This design was run with a modified .lib file in place of the original IHP SG13G2 PDK's. Gate delays, capacitances and power were changed (see the excerpt below), so these are not the results of the original IHP SG13G2. The PDK's .lef, .gds and wire RC files are unchanged.

--- config.mk ---
export PLATFORM = ihp-sg13g2
export DESIGN_NAME = jk_cmd_sequencer
export DESIGN_NICKNAME = d
export VERILOG_FILES = /design/src/rtl/jk_cmd_sequencer.sv
export SDC_FILE = /design/constraint.sdc
export NUM_CORES = 1
export LEC_CHECK = 0
export ABC_AREA = 1
export BUFFER_PORTS_ARGS = -buffer_cell sg13g2_buf_2
export CAP_MARGIN = 0
export CORE_UTILIZATION = 40
export DETAILED_ROUTE_END_ITERATION = 7
export LIB_FILES = /design/modified/sg13g2_stdcell_typ_1p20V_25C.lib
export SLEW_MARGIN = 10
export SYNTH_ARGS = -nofsm -noshare
export SYNTH_HDL_FRONTEND = slang
export SYNTH_SLANG_ARGS = --single-unit
--- constraint.sdc ---
create_clock -name clk -period 0.8 [get_ports clk]
set_clock_uncertainty 0.05 [all_clocks]
set_input_delay 0.08 -clock clk [delete_from_list [all_inputs] [get_ports clk]]
set_output_delay 0.08 -clock clk [all_outputs]
set_load 0.02 [all_outputs]
--- src/rtl/jk_cmd_sequencer.sv ---
// Buffers hold/clear/set/toggle commands and replays each on registered j/k for rpt+1 cycles, tracking the flip-flop's Q.
// Push-to-j/k latency is one edge; cmd_ready drops when full. Define JKSEQ_FEEDBACK_CHECK_EN to add q_fb/q_err.
module jk_cmd_sequencer #(
  parameter int DEPTH = 4,
  parameter int RPT_W = 4
) (
  input  logic                   clk,
  input  logic                   reset,
  input  logic                   cmd_valid,
  output logic                   cmd_ready,
  input  logic [1:0]             cmd,
  input  logic [RPT_W-1:0]       cmd_rpt,
  output logic                   j,
  output logic                   k,
  output logic                   busy,
  output logic                   q_pred,
`ifdef JKSEQ_FEEDBACK_CHECK_EN
  input  logic                   q_fb,
  output logic                   q_err,
`endif
  output logic [$clog2(DEPTH):0] fifo_count
);

  localparam int AW = $clog2(DEPTH);
  localparam int CW = AW + 1;

  typedef enum logic {IDLE = 1'b0, ISSUE = 1'b1} state_t;

  logic [RPT_W+1:0] r_mem [DEPTH];
  logic [AW-1:0]    r_wr_ptr;
  logic [AW-1:0]    r_rd_ptr;
  logic [CW-1:0]    r_count;
  state_t           r_state;
  state_t           w_state_nxt;
  logic             r_j;
  logic             r_k;
  logic             w_j_nxt;
  logic             w_k_nxt;
  logic [RPT_W-1:0] r_rem;
  logic [RPT_W-1:0] w_rem_nxt;
  logic             r_q;
  logic             w_push;
  logic             w_pop;
  logic             w_have;
  logic [RPT_W+1:0] w_head;

  assign cmd_ready  = (r_count < CW'(DEPTH));
  assign w_push     = cmd_valid & cmd_ready;
  assign w_have     = (r_count != '0);
  assign w_head     = r_mem[r_rd_ptr];
  assign fifo_count = r_count;
  assign j          = r_j;
  assign k          = r_k;
  assign busy       = (r_state == ISSUE);
  assign q_pred     = r_q;

  // Deciding at rem == 0 lets the next entry load on the same edge, so there is no idle bubble.
  always_comb begin
    w_state_nxt = r_state;
    w_j_nxt     = r_j;
    w_k_nxt     = r_k;
    w_rem_nxt   = r_rem;
    w_pop       = 1'b0;
    case (r_state)
      IDLE: begin
        w_j_nxt = 1'b0;
        w_k_nxt = 1'b0;
        if (w_have) begin
          w_pop       = 1'b1;
          w_state_nxt = ISSUE;
          w_j_nxt     = w_head[RPT_W+1];
          w_k_nxt     = w_head[RPT_W];
          w_rem_nxt   = w_head[RPT_W-1:0];
        end
      end
      ISSUE: begin
        if (r_rem != '0) begin
          w_rem_nxt = r_rem - RPT_W'(1);
        end else if (w_have) begin
          w_pop     = 1'b1;
          w_j_nxt   = w_head[RPT_W+1];
          w_k_nxt   = w_head[RPT_W];
          w_rem_nxt = w_head[RPT_W-1:0];
        end else begin
          w_j_nxt     = 1'b0;
          w_k_nxt     = 1'b0;
          w_state_nxt = IDLE;
        end
      end
      default: w_state_nxt = IDLE;
    endcase
  end

  always_ff @(posedge clk) begin
    if (reset) begin
      r_state <= IDLE;
      r_j     <= 1'b0;
      r_k     <= 1'b0;
      r_rem   <= '0;
    end else begin
      r_state <= w_state_nxt;
      r_j     <= w_j_nxt;
      r_k     <= w_k_nxt;
      r_rem   <= w_rem_nxt;
    end
  end

  always_ff @(posedge clk) begin
    if (w_push) r_mem[r_wr_ptr] <= {cmd, cmd_rpt};
  end

  always_ff @(posedge clk) begin
    if (reset) begin
      r_wr_ptr <= '0;
      r_rd_ptr <= '0;
      r_count  <= '0;
    end else begin
      if (w_push) r_wr_ptr <= r_wr_ptr + AW'(1);
      if (w_pop)  r_rd_ptr <= r_rd_ptr + AW'(1);
      case ({w_push, w_pop})
        2'b10:   r_count <= r_count + CW'(1);
        2'b01:   r_count <= r_count - CW'(1);
        default: r_count <= r_count;
      endcase
    end
  end

  // Mirrors the downstream flip-flop: it sees the same j/k we are driving this cycle.
  always_ff @(posedge clk) begin
    if (reset) begin
      r_q <= 1'b0;
    end else begin
      case ({r_j, r_k})
        2'b01:   r_q <= 1'b0;
        2'b10:   r_q <= 1'b1;
        2'b11:   r_q <= ~r_q;
        default: r_q <= r_q;
      endcase
    end
  end

`ifdef JKSEQ_FEEDBACK_CHECK_EN
  logic r_err;

  always_ff @(posedge clk) begin
    if (reset)              r_err <= 1'b0;
    else if (q_fb != r_q)   r_err <= 1'b1;
  end

  assign q_err = r_err;
`endif

endmodule

--- ihp-sg13g2_excerpts/config.mk ---
# Excerpt of ihp-sg13g2/config.mk
# The design's config.mk overrides what is set with ?=.
export DONT_USE_CELLS += \
sg13g2_lgcp_1 \
sg13g2_sighold \
sg13g2_slgcp_1 \
sg13g2_dfrbp_2
export MIN_ROUTING_LAYER    ?= Metal2
export MAX_ROUTING_LAYER    ?= Metal5
--- ihp-sg13g2_excerpts/tech.lef ---
# Excerpt of ihp-sg13g2/lef/sg13g2_tech.lef
LAYER Metal2
  TYPE ROUTING ;
  DIRECTION VERTICAL ;
  PITCH 0.48 ;
  WIDTH 0.20 ;
END Metal2
LAYER Metal3
  TYPE ROUTING ;
  DIRECTION HORIZONTAL ;
  PITCH 0.42 ;
  WIDTH 0.20 ;
END Metal3
LAYER Metal4
  TYPE ROUTING ;
  DIRECTION VERTICAL ;
  PITCH 0.48 ;
  WIDTH 0.20 ;
END Metal4
LAYER Metal5
  TYPE ROUTING ;
  DIRECTION HORIZONTAL ;
  PITCH 0.42 ;
  WIDTH 0.20 ;
END Metal5
# Excerpt of ihp-sg13g2/lef/sg13g2_stdcell.lef
SITE CoreSite
  CLASS CORE ;
  SIZE 0.48 BY 3.78 ;
END CoreSite
--- ihp-sg13g2_excerpts/setRC.tcl ---
# Excerpt of ihp-sg13g2/setRC.tcl
# kohm/um and pF/um, for estimates until the routed wires are extracted.
set_layer_rc -layer Metal2 -resistance 2.53519E-03 -capacitance 1.69121E-04
set_layer_rc -layer Metal3 -resistance 1.54329E-03 -capacitance 1.82832E-04
set_layer_rc -layer Metal4 -resistance 6.31424E-04 -capacitance 1.66454E-04
set_layer_rc -layer Metal5 -resistance 6.84051E-04 -capacitance 8.57431E-05
set_wire_rc -signal -resistance 2.07259E-03 -capacitance 1.73072E-04
set_wire_rc -clock -resistance 2.48603E-03 -capacitance 1.44812E-04
--- ihp-sg13g2_excerpts/modified/cells.lib ---
/* modified .lib: these are not the original PDK's values */
/* Excerpt of the modified library that the flow read. It holds, for a selection of cell families,
   the type with the most total area after synthesis of the first run. It also covers part of the
   worst setup path after layout of the first run. Some of that path's arcs have their delay table,
   with only the index points near the path's slews and loads. Further tables are examples, with
   their first few index points only. Everything else is left out. */
/* /design/modified/sg13g2_stdcell_typ_1p20V_25C.lib (modified) */
library (sg13g2_stdcell_typ_1p20V_25C) {
  delay_model : table_lookup;
  capacitive_load_unit (1,pf);
  leakage_power_unit : "1pW";
  time_unit : "1ns";
  voltage_unit : "1V";
  nom_voltage : 1.2;
  power_lut_template (POWER_7x7ds1) {
    variable_1 : input_transition_time;
    variable_2 : total_output_net_capacitance;
  }
  lu_table_template (TIMING_DELAY_7x7ds1) {
    variable_1 : input_net_transition;
    variable_2 : total_output_net_capacitance;
  }
  power_lut_template (passive_POWER_7x1ds1) {
    variable_1 : input_transition_time;
  }
  cell (sg13g2_a21oi_1) {
    area : 9.072;
    cell_leakage_power : 233.533;
    pin (Y) {
      direction : "output";
      function : "!((A1*A2)+B1)";
      timing () {
        related_pin : "A1";
        timing_sense : negative_unate;
        timing_type : combinational;
        cell_rise (TIMING_DELAY_7x7ds1) {
          index_1 ("0.0186, 0.0966, 0.174");
          index_2 ("0.001, 0.0234");
          values ( \
            "0.0394046, 0.150111", \
            "0.0610242, 0.177376", \
            "0.0728587, 0.2003" \
          );
        }
      }
      internal_power () {
        related_pin : "B1";
        rise_power (POWER_7x7ds1) {
          index_1 ("0.0186, 0.0966, 0.174");
          index_2 ("0.001, 0.0234, 0.039");
          values ( \
            "0.00412294, 0.00494555, 0.00486967", \
            "0.00401366, 0.00448802, 0.00457632", \
            "0.00429677, 0.00434728, 0.00445668" \
          );
        }
      }
    }
    pin (A1) {
      direction : "input";
      capacitance : 0.00253169;
    }
    pin (A2) {
      direction : "input";
      capacitance : 0.00256157;
    }
    pin (B1) {
      direction : "input";
      capacitance : 0.00241776;
    }
  }
  cell (sg13g2_and2_1) {
    area : 9.072;
    cell_leakage_power : 337.145;
    pin (X) {
      direction : "output";
      function : "(A*B)";
      timing () {
        related_pin : "A";
        timing_sense : positive_unate;
        timing_type : combinational;
        cell_rise (TIMING_DELAY_7x7ds1) {
          index_1 ("0.0186, 0.0966");
          index_2 ("0.001, 0.0234");
          values ( \
            "0.0404415, 0.0824", \
            "0.0600772, 0.102629" \
          );
        }
      }
    }
    pin (A) {
      direction : "input";
      capacitance : 0.00231373;
    }
    pin (B) {
      direction : "input";
      capacitance : 0.00230787;
    }
  }
  cell (sg13g2_buf_2) {
    area : 9.072;
    cell_leakage_power : 375.798;
    pin (X) {
      direction : "output";
      function : "A";
      timing () {
        related_pin : "A";
        timing_sense : positive_unate;
        timing_type : combinational;
        cell_rise (TIMING_DELAY_7x7ds1) {
          index_1 ("0.0186, 0.0966, 0.174");
          index_2 ("0.001, 0.0468");
          values ( \
            "0.0386871, 0.0870794", \
            "0.0645208, 0.113659", \
            "0.0812358, 0.131396" \
          );
        }
      }
    }
    pin (A) {
      direction : "input";
      capacitance : 0.00269784;
    }
  }
  cell (sg13g2_dfrbpq_1) {
    area : 48.9888;
    cell_leakage_power : 1174.19;
    pin (Q) {
      direction : "output";
      function : "IQ";
      timing () {
        related_pin : "CLK";
        timing_sense : non_unate;
        timing_type : rising_edge;
        cell_fall (TIMING_DELAY_7x7ds1) {
          index_1 ("0.0186, 0.0966");
          index_2 ("0.001, 0.0234, 0.039");
          values ( \
            "0.120342, 0.163112, 0.19011", \
            "0.149677, 0.192545, 0.21965" \
          );
        }
      }
    }
    pin (CLK) {
      direction : "input";
      capacitance : 0.00243732;
      internal_power () {
        rise_power (passive_POWER_7x1ds1) {
          index_1 ("0.0186, 0.0966");
          values ( \
            "0.0194424, 0.0187625" \
          );
        }
      }
    }
    pin (D) {
      direction : "input";
      capacitance : 0.00124927;
    }
    pin (RESET_B) {
      direction : "input";
      capacitance : 0.00447626;
    }
    ff (IQ,IQN) {
      clear : "RESET_B'";
      clocked_on : "CLK";
      next_state : "D";
    }
  }
  cell (sg13g2_inv_1) {
    area : 5.4432;
    cell_leakage_power : 158.768;
    pin (Y) {
      direction : "output";
      function : "!(A)";
    }
    pin (A) {
      direction : "input";
      capacitance : 0.00240866;
    }
  }
  cell (sg13g2_inv_4) {
    area : 10.8864;
    pin (Y) {
      direction : "output";
      function : "!(A)";
      timing () {
        related_pin : "A";
        timing_sense : negative_unate;
        timing_type : combinational;
        cell_fall (TIMING_DELAY_7x7ds1) {
          index_1 ("0.0186, 0.0966, 0.174");
          index_2 ("0.001, 0.0936");
          values ( \
            "0.0123611, 0.0548069", \
            "0.024305, 0.0894345", \
            "0.0303498, 0.115237" \
          );
        }
      }
    }
    pin (A) {
      direction : "input";
      capacitance : 0.00942572;
    }
  }
  cell (sg13g2_nand2_1) {
    area : 7.2576;
    cell_leakage_power : 183.615;
    pin (Y) {
      direction : "output";
      function : "!(A*B)";
      timing () {
        related_pin : "A";
        timing_sense : negative_unate;
        timing_type : combinational;
        cell_rise (TIMING_DELAY_7x7ds1) {
          index_1 ("0.0186, 0.0966");
          index_2 ("0.001, 0.0234, 0.039");
          values ( \
            "0.0186288, 0.0712254, 0.106679", \
            "0.0358386, 0.106201, 0.142919" \
          );
        }
      }
    }
    pin (A) {
      direction : "input";
      capacitance : 0.00251076;
    }
    pin (B) {
      direction : "input";
      capacitance : 0.00259096;
    }
  }
  cell (sg13g2_nor2_1) {
    area : 7.2576;
    cell_leakage_power : 167.505;
    pin (Y) {
      direction : "output";
      function : "!(A+B)";
      internal_power () {
        related_pin : "B";
        rise_power (POWER_7x7ds1) {
          index_1 ("0.0186, 0.0966");
          index_2 ("0.001, 0.0234, 0.039");
          values ( \
            "0.00371436, 0.0044091, 0.00441326", \
            "0.00357565, 0.00398791, 0.00404697" \
          );
        }
      }
    }
    pin (A) {
      direction : "input";
      capacitance : 0.00325353;
    }
    pin (B) {
      direction : "input";
      capacitance : 0.00312339;
    }
  }
  cell (sg13g2_nor2_2) {
    area : 10.8864;
    pin (Y) {
      direction : "output";
      function : "!(A+B)";
      timing () {
        related_pin : "B";
        timing_sense : negative_unate;
        timing_type : combinational;
        cell_fall (TIMING_DELAY_7x7ds1) {
          index_1 ("0.0186, 0.0966");
          index_2 ("0.001, 0.0234, 0.039");
          values ( \
            "0.012447, 0.0299946, 0.0409846", \
            "0.024339, 0.0548414, 0.0689472" \
          );
        }
      }
    }
    pin (A) {
      direction : "input";
      capacitance : 0.00620955;
    }
    pin (B) {
      direction : "input";
      capacitance : 0.00599662;
    }
  }
  cell (sg13g2_nor2b_2) {
    area : 12.7008;
    pin (Y) {
      direction : "output";
      function : "!(A+!B_N)";
      timing () {
        related_pin : "A";
        timing_sense : negative_unate;
        timing_type : combinational;
        cell_fall (TIMING_DELAY_7x7ds1) {
          index_1 ("0.0186, 0.0966, 0.174");
          index_2 ("0.001, 0.0468");
          values ( \
            "0.0126329, 0.0480135", \
            "0.0247562, 0.0771196", \
            "0.0311354, 0.0990076" \
          );
        }
      }
    }
    pin (A) {
      direction : "input";
      capacitance : 0.00606867;
    }
    pin (B_N) {
      direction : "input";
      capacitance : 0.0028681;
    }
  }
  cell (sg13g2_nor3_2) {
    area : 16.3296;
    pin (Y) {
      direction : "output";
      function : "!(A+B+C)";
      timing () {
        related_pin : "A";
        timing_sense : negative_unate;
        timing_type : combinational;
        cell_rise (TIMING_DELAY_7x7ds1) {
          index_1 ("0.0186, 0.0966");
          index_2 ("0.001, 0.0468");
          values ( \
            "0.0439869, 0.172943", \
            "0.059781, 0.190179" \
          );
        }
      }
    }
    pin (A) {
      direction : "input";
      capacitance : 0.00616287;
    }
    pin (B) {
      direction : "input";
      capacitance : 0.00615443;
    }
    pin (C) {
      direction : "input";
      capacitance : 0.00596188;
    }
  }
  cell (sg13g2_o21ai_1) {
    area : 9.072;
    cell_leakage_power : 297.604;
    pin (Y) {
      direction : "output";
      function : "!((A1+A2)*B1)";
      timing () {
        related_pin : "A1";
        timing_sense : negative_unate;
        timing_type : combinational;
        cell_rise (TIMING_DELAY_7x7ds1) {
          index_1 ("0.0186, 0.0966");
          index_2 ("0.001, 0.0234, 0.039");
          values ( \
            "0.0581521, 0.194555, 0.287956", \
            "0.082953, 0.222748, 0.316395" \
          );
        }
      }
    }
    pin (A1) {
      direction : "input";
      capacitance : 0.0030344;
    }
    pin (A2) {
      direction : "input";
      capacitance : 0.00300654;
    }
    pin (B1) {
      direction : "input";
      capacitance : 0.00288867;
    }
  }
  cell (sg13g2_tiehi) {
    area : 7.2576;
    cell_leakage_power : 121.358;
    pin (L_HI) {
      direction : "output";
      function : "1";
    }
  }
}
# results with the modified .lib
# After elaboration in Yosys (flattened, before gate mapping)
# Memories as Yosys holds them, arrays and structs flattened. A register that Yosys moved wholly into a read port is not among the register bits.
# Index checks and enable logic that the tools add are counted.
[word_totals] rom_bits=0 n_memories=1 ram_bits=24 output_inout_bits=8 latch_bits=0 reg_bits=15 wordCells=48
[classes] div=0 shifts=0 mul=0 mux=20 addsub=5 eq_ne=6 n_bitwise=3 order_cmp=1 reduce_logical=4
[memory_table] name="r_mem" words=4 width=6 rd=1 rd_clocked_by_memory_dff=1 wr=1 line_no="29" text="logic [RPT_W+1:0] r_mem [DEPTH];"
[op_table] cell="1-bit 2-to-1 mux" count=9
[op_table] cell="4-bit 2-to-1 mux" count=2
[op_table] cell="1-bit case mux with 2 select lines" count=4
[op_table] cell="4-bit case mux with 2 select lines" count=1
[op_table] cell="2-bit equality test, second input constant" count=3
[op_table] cell="3-bit case mux with 2 select lines" count=1
[op_table] cell="3-bit nonzero test" count=2
[op_table] cell="2-bit by 1-bit adder with 2-bit output, second input constant" count=2
[op_table] cell="2-bit by 1-bit equality test with 1-bit output, second input constant" count=2
[op_table] cell="2-bit 2-to-1 mux" count=2
[op_table] cell="4-bit nonzero test" count=1
[op_table] cell="4-bit by 1-bit subtractor with 4-bit output, second input constant" count=1
[op_table] cell="3-bit by 1-bit adder with 3-bit output, second input constant" count=1
[op_table] cell="3-bit less-than comparator, second input constant" count=1
[op_table] cell="1-bit case mux with 3 select lines" count=1
[op_table] cell="3-bit by 1-bit subtractor with 3-bit output, second input constant" count=1
[op_table] cell="2-bit != test, second input constant" count=1
[op_table] cell="1-bit NOT" count=2
[op_table] cell="2-bit nonzero test" count=1
[op_table] cell="1-bit bitwise AND" count=1

# Depth between registers and ports, before layout
# Gate-level depths: netlist of the first run.
[depth] depth_word=6 ltp_mapped=9 ltp_nobuf=9

# Least setup slack after synthesis of the first run
# Ideal clock, no wire load.
[synth_timing] path_kind="register to register" startpoint="register r_count[0], in the netlist fifo_count[0]" endpoint="register (tool-made name)" path_stages_with_launch=9 n_path_buf=0 arrival_time_ns=0.571 setup_time_ns=0.093 synth_period_minus_slack_ns=0.713 setup_slack_ns=0.087 cell_sequence="dfrbpq_1 > nor2_2 > inv_2 > nor2_2 > nor3_2 > inv_4 > nor2b_2 > and2_1 > nor3_2"
[synth_lines] item="from (decl)" line_no="32" text="logic [CW-1:0] r_count;"
[synth_lines] item="from (signal assigned)" line_no="121" text="2'b10: r_count <= r_count + CW'(1);"
[synth_lines] item="from (signal assigned)" line_no="122" text="2'b01: r_count <= r_count - CW'(1);"
[synth_lines] item="from (signal assigned)" line_no="123" text="default: r_count <= r_count;"

# Cells and area after synthesis of the first run, for the excerpt's cell types
[synth_cell_usage] cell="dfrbpq_1" count=41 area_um2=2008.5
[synth_cell_usage] cell="nor2_1" count=52 area_um2=377.4
[synth_cell_usage] cell="a21oi_1" count=38 area_um2=344.7
[synth_cell_usage] cell="inv_1" count=34 area_um2=185.1
[synth_cell_usage] cell="nor3_2" count=7 area_um2=114.3
[synth_cell_usage] cell="o21ai_1" count=11 area_um2=99.8
[synth_cell_usage] cell="nor2_2" count=7 area_um2=76.2
[synth_cell_usage] cell="buf_2" count=6 area_um2=54.4
[synth_cell_usage] cell="nor2b_2" count=4 area_um2=50.8
[synth_cell_usage] cell="nand2_1" count=3 area_um2=21.8
[synth_cell_usage] cell="and2_1" count=2 area_um2=18.1
[synth_cell_usage] cell="inv_4" count=1 area_um2=10.9
[synth_cell_usage] cell="tiehi" count=1 area_um2=7.3
[synth_cell_usage] cell="types not in the excerpt (10)" count=27 area_um2=264.8
[synth_cell_usage] cell="total" count=234 area_um2=3634.1

# Worst setup path after layout of the first run, arc by arc
# Extracted parasitics: loads include the wires, and delays are computed at the effective capacitance, not at the whole load.
[layout_launch] path_kind="register to register" launch_clk_at_ns=0.1466
[layout_path_arcs] cell="dfrbpq_1" arc="CLK->Q" edges="rise->fall" wire_delay_in_ns=0.0000 in_slew_ns=0.0310 load_cap_pF=0.0195 cell_delay_ns=0.1603 out_arrival_ns=0.3069
[layout_path_arcs] cell="nor3_2" arc="A->Y" edges="fall->rise" wire_delay_in_ns=0.0002 in_slew_ns=0.0528 load_cap_pF=0.0105 cell_delay_ns=0.0778 out_arrival_ns=0.3849
[layout_path_arcs] cell="nor2b_2" arc="A->Y" edges="rise->fall" wire_delay_in_ns=0.0001 in_slew_ns=0.0635 load_cap_pF=0.0250 cell_delay_ns=0.0432 out_arrival_ns=0.4281
[layout_path_arcs] cell="nor3_2" arc="C->Y" edges="fall->rise" wire_delay_in_ns=0.0002 in_slew_ns=0.0344 load_cap_pF=0.0366 cell_delay_ns=0.1338 out_arrival_ns=0.5622
[layout_path_arcs] cell="inv_4" arc="A->Y" edges="rise->fall" wire_delay_in_ns=0.0005 in_slew_ns=0.1609 load_cap_pF=0.0217 cell_delay_ns=0.0475 out_arrival_ns=0.6102
[layout_path_arcs] cell="nor2b_2" arc="A->Y" edges="fall->rise" wire_delay_in_ns=0.0001 in_slew_ns=0.0333 load_cap_pF=0.0187 cell_delay_ns=0.0556 out_arrival_ns=0.6658
[layout_path_arcs] cell="nor2_2" arc="B->Y" edges="rise->fall" wire_delay_in_ns=0.0001 in_slew_ns=0.0586 load_cap_pF=0.0074 cell_delay_ns=0.0254 out_arrival_ns=0.6913
[layout_path_arcs] cell="nor3_2" arc="B->Y" edges="fall->rise" wire_delay_in_ns=0.0001 in_slew_ns=0.0165 load_cap_pF=0.0059 cell_delay_ns=0.0541 out_arrival_ns=0.7455
[layout_capture] arrival_time_ns=0.7455 required_time_ns=0.7992 setup_slack_ns=0.0537

# results with the modified .lib
==> reports/summary.txt, run 1 <==
RUN STATUS
-------------------------------------------------------------------------------------
Status ................................................................. complete, no violations

PWR
-------------------------------------------------------------------------------------
Peak supply drop .......................................................     36320 uV
Power density over cell area ........................................... 2411 nW/um^2
Total power ............................................................     10.42 mW
Leakage power ..........................................................     596.2 nW

STA
-------------------------------------------------------------------------------------
RSZ-0062 raised after global routing ...................................         true
Maximum clock frequency ................................................     1340 MHz
Final worst path period need ...........................................    0.7463 ns
Final setup violation count ............................................            0
Worst hold slack .......................................................   0.01598 ns
Number of max-fanout violations in the final report ....................            0
Least setup slack across all paths after layout ........................   0.05368 ns
Least-Margin Pin Slew ..................................................    0.1609 ns
Slew margin rel. .......................................................       93.58%
Final critical-path share of the clock period ..........................       93.29%
Sum of negative setup slack ............................................         0 ns
Final-report max-slew violation count ..................................            0
Hold Fails Final Rpt ...................................................            0

CTS
-------------------------------------------------------------------------------------
Maximum clock insertion buffer count ...................................            2
Number of buffers added to fix hold violations after cts ...............            0
Clock net sink count ...................................................           41
CTS tree ...............................................................         done
TritonCTS Buffers ......................................................            9
CTS Root Cell ..........................................................        buf_4
Worst-Skew Late Latency ................................................      0.15 ns
H-tree lvl count .......................................................            3
Clock transition at the registers of the reported paths ................      0.03 ns

ROUTING
-------------------------------------------------------------------------------------
DRC errors left ........................................................            0
Total length of routed Metal4 wires ....................................        82 um
Router iterations before antenna repair ................................            4
Routed wire length per instance ........................................     17.91 um
DRT Wirelength .........................................................      5607 um
Post-detailed-route count of antenna-violating nets ....................            0
Metal2 Routed Length ...................................................      2748 um
Vias after detailed routing ............................................         1607
Via-to-Cell Ratio ......................................................        5.134
Wire length on Metal3 ..................................................      2777 um
Iteration-0 DRC Markers ................................................           57

GLOBAL ROUTE
-------------------------------------------------------------------------------------
Largest net degree at the start of global routing ......................            9
Number of antenna violations at the first check in global routing ......            0
Vias in the first global route .........................................         1763
Global-route total usage across every layer ............................       4.896%
First-pass GRT wire length .............................................      9396 um
Residual overflow from global routing ..................................            0

SETUP PATH
-------------------------------------------------------------------------------------
Most frequent cell on the critical path ................................       nor3_2
Maximum single-stage delay on the critical path ........................      0.16 ns
Cell chain of the critical path ........................................ nor3_2, nor2b_2, nor3_2, inv_4, nor2b_2, nor2_2, nor3_2
Max Fanout on Critical Path ............................................            5
Largest delay share family, worst path ................................. simple AND/OR/NAND/NOR gates
Crit end category ......................................................    flip-flop
Arr. time, crit path ...................................................      0.75 ns
Standard cell with the maximum stage delay on the critical path ........     dfrbpq_1
Minimum setup slack among reg-to-reg paths .............................      0.05 ns
Required time worst endpoint ...........................................      0.80 ns
Path type of the worst setup path ......................................      reg2reg
Critical path buffers and inverters ....................................            1
CP startpoint kind .....................................................    flip-flop

FLOORPLAN
-------------------------------------------------------------------------------------
IO Count ...............................................................           17
Total number of placement rows .........................................           24
Chip height ............................................................     130.3 um
Die outline area .......................................................   16980 um^2
Taps Inserted ..........................................................            0
Initial core utilization ...............................................       42.15%
Die boundary width .....................................................     130.3 um
Core region area .......................................................    8622 um^2

PLACED DESIGN
-------------------------------------------------------------------------------------
Placement-stage worst setup slack ......................................   0.03940 ns
GP Congestion ..........................................................       0.4637
Placed cell count ......................................................          296
Count of port buffers added during placement ...........................           16
Total cell area at the placement stage .................................    4121 um^2
Final HPWL from detailed placement .....................................      4362 um

LAYOUT
-------------------------------------------------------------------------------------
Net count, final .......................................................          317
Count of antenna diodes in the layout ..................................            0
Area growth from synthesis to layout ...................................       18.97%
Number of cells in the finished layout apart from fillers ..............          313
Final standard cell area without fillers ...............................    4324 um^2
Utilization after layout ...............................................       50.15%
Register Area ..........................................................    2009 um^2
Total area of multi-input combinational cells ..........................    1354 um^2
Number of filler instances in the final layout .........................          524
Share of layout cells above drive strength 1 ...........................       18.21%

RUN
-------------------------------------------------------------------------------------
Max Cap Violations .....................................................            0

MIN PATH
-------------------------------------------------------------------------------------
Min-Delay Path Class ...................................................       in2reg

LOGIC SYNTHESIS
-------------------------------------------------------------------------------------
Mux share of post-synthesis cell area ..................................           0%
Avg Synthesized Cell Area ..............................................   15.53 um^2
Number of flip-flops and latches in the synthesized netlist ............           41
Number of instances in the synthesized netlist .........................          234
Synthesized area .......................................................    3634 um^2
Xor/xnor share of the synthesized area .................................           0%
Sequential share of the synthesized area ...............................       55.27%
Main combinational cell family by area after synthesis ................. simple AND/OR/NAND/NOR gates
Compound-cell area share of the yosys netlist ..........................       13.13%
Count of synthesis-stage warnings from yosys ...........................            1
Post-synthesis share of cell area spent on and, or, nand and nor gates .       24.11%
Count of distinct cell types in the synthesized netlist ................           23

## flip-flops by register name (all words and copies together), names as in the netlist, named ones only
signal      count
busy            1
fifo_count      3
j               1
k               1
q_pred          1
r_mem          24
r_rd_ptr        2
r_rem           4
r_wr_ptr        2
## cells in the final DEF (no fill, tap or decap)
cell and n:
inv_1 34, and2_1 2, buf_2 25, tiehi 41
dfrbpq_1 41, nor4_2 1, nand3_1 1, nand2_1 3
buf_1 11, buf_4 9, nor3_1 16, nor2b_1 1
nor2_1 52, nor2_2 7, nor3_2 7, a22oi_1 3
nor2b_2 4, buf_8 1, nand2_2 1, inv_2 1
inv_4 1, a21oi_1 38, nand2b_1 1, o21ai_1 11
and3_1 1
## worst register-to-register path: stages, from the launching register on
cell and delay (ns):
dfrbpq_1 0.16, nor3_2 0.08, nor2b_2 0.04, nor3_2 0.13, inv_4 0.05, nor2b_2 0.06
nor2_2 0.03, nor3_2 0.05
## cells in the mapped netlist, drive strengths merged
cell type	count	area [um^2]
buf	7	61.69
nor2b	5	59.88
and3	1	12.70
o21ai	11	99.79
and2	2	18.14
inv	36	203.2
tiehi	1	7.258
nand2	4	32.66
a22oi	3	32.55
nand2b	1	9.072
a21oi	38	344.7
nand3	1	9.072
dfrbpq	41	2009
nor4	1	21.77
nor3	23	259.5
nor2	59	453.6
## per-layer routing
metal | vias to the layer above | global-route usage (%) | share of wire, %
Metal5 | - | 0 | 0
Metal4 | 0 | 0 | 1.5
Metal3 | 8 | 8.633 | 50
Metal2 | 701 | 11.24 | 49
Metal1 | 898 | - | -
## power by group
group | switching (mW) | internal, mW
registers | 0.271 | 6.57
clock network | 0.459 | 0.819
logic | 1.10 | 1.20
## logic make-up (layout without fill, tap and decap cells)
group,count (synthesis),in the layout
AND/OR/NAND/NOR,97,97
buffers and inverters,43,82
AO/OA/AOI/OAI,52,52
flip-flops,41,41
other,1,41
## cell type report
type	instances	share of cell area, %
sequential	41	46.45
multi-input combinational	149	31.30
tie	41	6.882
timing repair buffer	30	6.169
inverter	36	4.700
clock buffer	16	4.490
## repair_timing
item / in CTS / in global routing
endpoints found under the setup margin: 0 / 17
setup buffers: 0 / 1
gates resized for setup: 0 / 1
## final timing paths
check / start / end / depth (start not counted)
min: reset / busy / 2
max: r_rem[0] / flip-flop / 7
min reg2reg: r_mem[0][0] / r_mem[0][0] / 2
max reg2reg: r_rem[0] / flip-flop / 7
No activity file was read; power rests on OpenSTA's default activity.
==> run 2, diff against run 1 <==
Settings changed: SETUP_SLACK_MARGIN set to 0.1.
# results with the modified .lib
==> reports/summary.txt, run 2 (synthesis results as in run 1) <==
RUN STATUS
-------------------------------------------------------------------------------------
Status ................................................................. complete, no violations

ROUTING
-------------------------------------------------------------------------------------
Routed wire length per instance ........................................     18.26 um   +1.9%
Vias after detailed routing ............................................         1680   +4.5%
DRC errors left ........................................................            0   unchanged
Via-to-Cell Ratio ......................................................        5.000   -2.6%
Wire length on Metal3 ..................................................      2570 um   -7.5%
Post-detailed-route count of antenna-violating nets ....................            0   unchanged
DRT Wirelength .........................................................      6135 um   +9.4%
Iteration-0 DRC Markers ................................................           64   +12%
Total length of routed Metal4 wires ....................................       105 um   +28%
Router iterations before antenna repair ................................            4   unchanged
Metal2 Routed Length ...................................................      3450 um   +26%

FLOORPLAN
-------------------------------------------------------------------------------------
Taps Inserted ..........................................................            0   unchanged
Die outline area .......................................................   16980 um^2   unchanged
Core region area .......................................................    8622 um^2   unchanged
Die boundary width .....................................................     130.3 um   unchanged
Total number of placement rows .........................................           24   unchanged
Chip height ............................................................     130.3 um   unchanged
IO Count ...............................................................           17   unchanged
Initial core utilization ...............................................       42.15%   unchanged

CTS
-------------------------------------------------------------------------------------
TritonCTS Buffers ......................................................            9   unchanged
CTS tree ...............................................................         done
Worst-Skew Late Latency ................................................      0.15 ns   about the same
H-tree lvl count .......................................................            3   unchanged
Clock net sink count ...................................................           41   unchanged
Maximum clock insertion buffer count ...................................            2   unchanged
CTS Root Cell ..........................................................        buf_4
Clock transition at the registers of the reported paths ................      0.03 ns   about the same

PWR
-------------------------------------------------------------------------------------
Leakage power ..........................................................     550.2 nW   -7.7%
Sw frac ................................................................       18.22%   +0.64 points
Combinational group share of total power ...............................        26.4%   +4.3 points
Clock share of power ...................................................        11.5%   -0.8 points
Total power ............................................................     11.11 mW   +6.6%
P_int ..................................................................     9.083 mW   +5.7%
Peak supply drop .......................................................     23620 uV   -35%
Power density over cell area ........................................... 2338 nW/um^2   -3.0%
Portion of total power attributed to sequential cells ..................        62.1%   -3.6 points
Power dissipated by switching net loads ................................     2.024 mW   +10%

STA
-------------------------------------------------------------------------------------
Sum of negative setup slack ............................................         0 ns   unchanged
Hold Fails Final Rpt ...................................................            0   unchanged
Slew margin rel. .......................................................       94.93%   +1.3 points
Maximum clock frequency ................................................     1406 MHz   +5.0%
RSZ-0062 raised after global routing ...................................         true
Number of max-fanout violations in the final report ....................            0   unchanged
Final worst path period need ...........................................    0.7110 ns   -0.03529 ns
Final-report max-slew violation count ..................................            0   unchanged
Least-Margin Pin Slew ..................................................    0.1270 ns   -0.03385 ns
Final setup violation count ............................................            0   unchanged
Worst hold slack .......................................................   0.04117 ns   +0.02519 ns
Final critical-path share of the clock period ..........................       88.88%   -4.4 points

PLACED DESIGN
-------------------------------------------------------------------------------------
Total cell area at the placement stage .................................    4139 um^2   +0.44%
Final HPWL from detailed placement .....................................      4305 um   -1.3%
Count of port buffers added during placement ...........................           16   unchanged
GP Congestion ..........................................................       0.4700   +1.4%

GLOBAL ROUTE
-------------------------------------------------------------------------------------
Residual overflow from global routing ..................................            0   unchanged
Number of antenna violations at the first check in global routing ......            0   unchanged
Vias in the first global route .........................................         1700   -3.6%
Largest net degree at the start of global routing ......................            9   unchanged
First-pass GRT wire length .............................................      9655 um   +2.8%
Global-route total usage across every layer ............................       5.014%   +0.12 points

LAYOUT
-------------------------------------------------------------------------------------
Final standard cell area without fillers ...............................    4750 um^2   +9.9%
Count of antenna diodes in the layout ..................................            0   unchanged
Most flops, register ...................................................        r_mem
Flip-flop count of the largest register after layout ...................           24   unchanged
Area growth from synthesis to layout ...................................       30.70%
Share of layout cells above drive strength 1 ...........................       32.14%   +14 points
Commonest non-fill, non-tap cells in the layout ........................ 41 x tiehi, 40 x nor2_1, 35 x dfrbpq_1
Net count, final .......................................................          340   +7.3%
Most frequent standard cell in the layout excluding fill and tap cells .        tiehi

RUN
-------------------------------------------------------------------------------------
Max Cap Violations .....................................................            0   unchanged

MIN PATH
-------------------------------------------------------------------------------------
Min-Delay Path Class ...................................................       in2reg

SETUP PATH
-------------------------------------------------------------------------------------
CP startpoint kind .....................................................    flip-flop
Max Fanout on Critical Path ............................................            5   unchanged
Required time worst endpoint ...........................................      0.81 ns   about the same
Arr. time, crit path ...................................................      0.72 ns   -0.03 ns
Crit end category ......................................................    flip-flop
Path type of the worst setup path ......................................      reg2reg
Minimum setup slack among reg-to-reg paths .............................      0.09 ns   +0.04 ns

-- run 2: cell count changes in the layout (fill, tap and decap cells not counted), moves of 8 or more --
cell     previous run  this run
a21oi_1            38        28
nor3_2              7        15
a21oi_2             0        10
nor3_1             16         8
buf_1              11        22
nor2_1             52        40
nor2_2              7        19
-- run 2: metal layers --
metal | up-vias | part of all wire [%] | GRT usage (%)
Metal1 | 949 | - | -
Metal2 | 705 | 56 | 12.47
Metal3 | 24 | 42 | 8.122
Metal4 | 2 | 1.7 | 0
Metal5 | - | 0.15 | 0
-- run 2: stage by stage --
stage	util [%]	setup WS [ns]	std cells
final	55.09	0.08897	336
after global routing	55.09	0.05814	336
after floorplan	-	0.1118	274
after detailed placement	48.00	0.04035	298
after global placement	48.00	0.05076	298
after CTS	51.01	0.09447	320
-- run 2: worst max-delay path, cell delays in order, from the launching register on --
cell      delay [ns]
dfrbpq_2        0.14
nor3_2          0.08
nor2b_2         0.05
nor3_2          0.12
buf_2           0.08
nor3_1          0.02
nor2_1          0.05
nor3_2          0.03
-- run 2: final cells by class --
| class | instances | area, um^2 |
|---|---|---|
| sequential | 41 | 2019 |
| clock buffer | 16 | 194.1 |
| timing repair buffer | 53 | 517.1 |
| fill | 507 | 3872 |
| inverter | 36 | 208.7 |
| tie | 41 | 297.6 |
| multi-input combinational | 149 | 1513 |
-- run 2: what timing repair did --
item                                    4_1_cts  5_1_grt
pin swaps                                     4       15
endpoints found under the hold margin         4        0
endpoints found under the setup margin       32       34
resized for setup                             5       47
hold buffers                                  1        0
setup buffers                                 5       16
-- run 2: final timing paths --
path / startpoint / endpoint / depth (start not counted)
setup / recovery: r_rem[1] / fifo_count[2] / 7
hold / removal: cmd_rpt[1] / r_mem[3][1] / 3
setup reg to reg: r_rem[1] / fifo_count[2] / 7
hold reg to reg: r_mem[2][5] / r_mem[2][5] / 2
-- run 2: power groups by stage --
stage	registers [mW]	clock network [mW]	logic, mW
2_1_floorplan	6.90	0	1.71
3_3_place_gp	6.90	0	2.27
3_5_place_dp	6.90	0	2.30
4_1_cts	6.88	1.31	2.36
5_1_grt	6.96	1.39	3.19
6_report	6.90	1.28	2.93
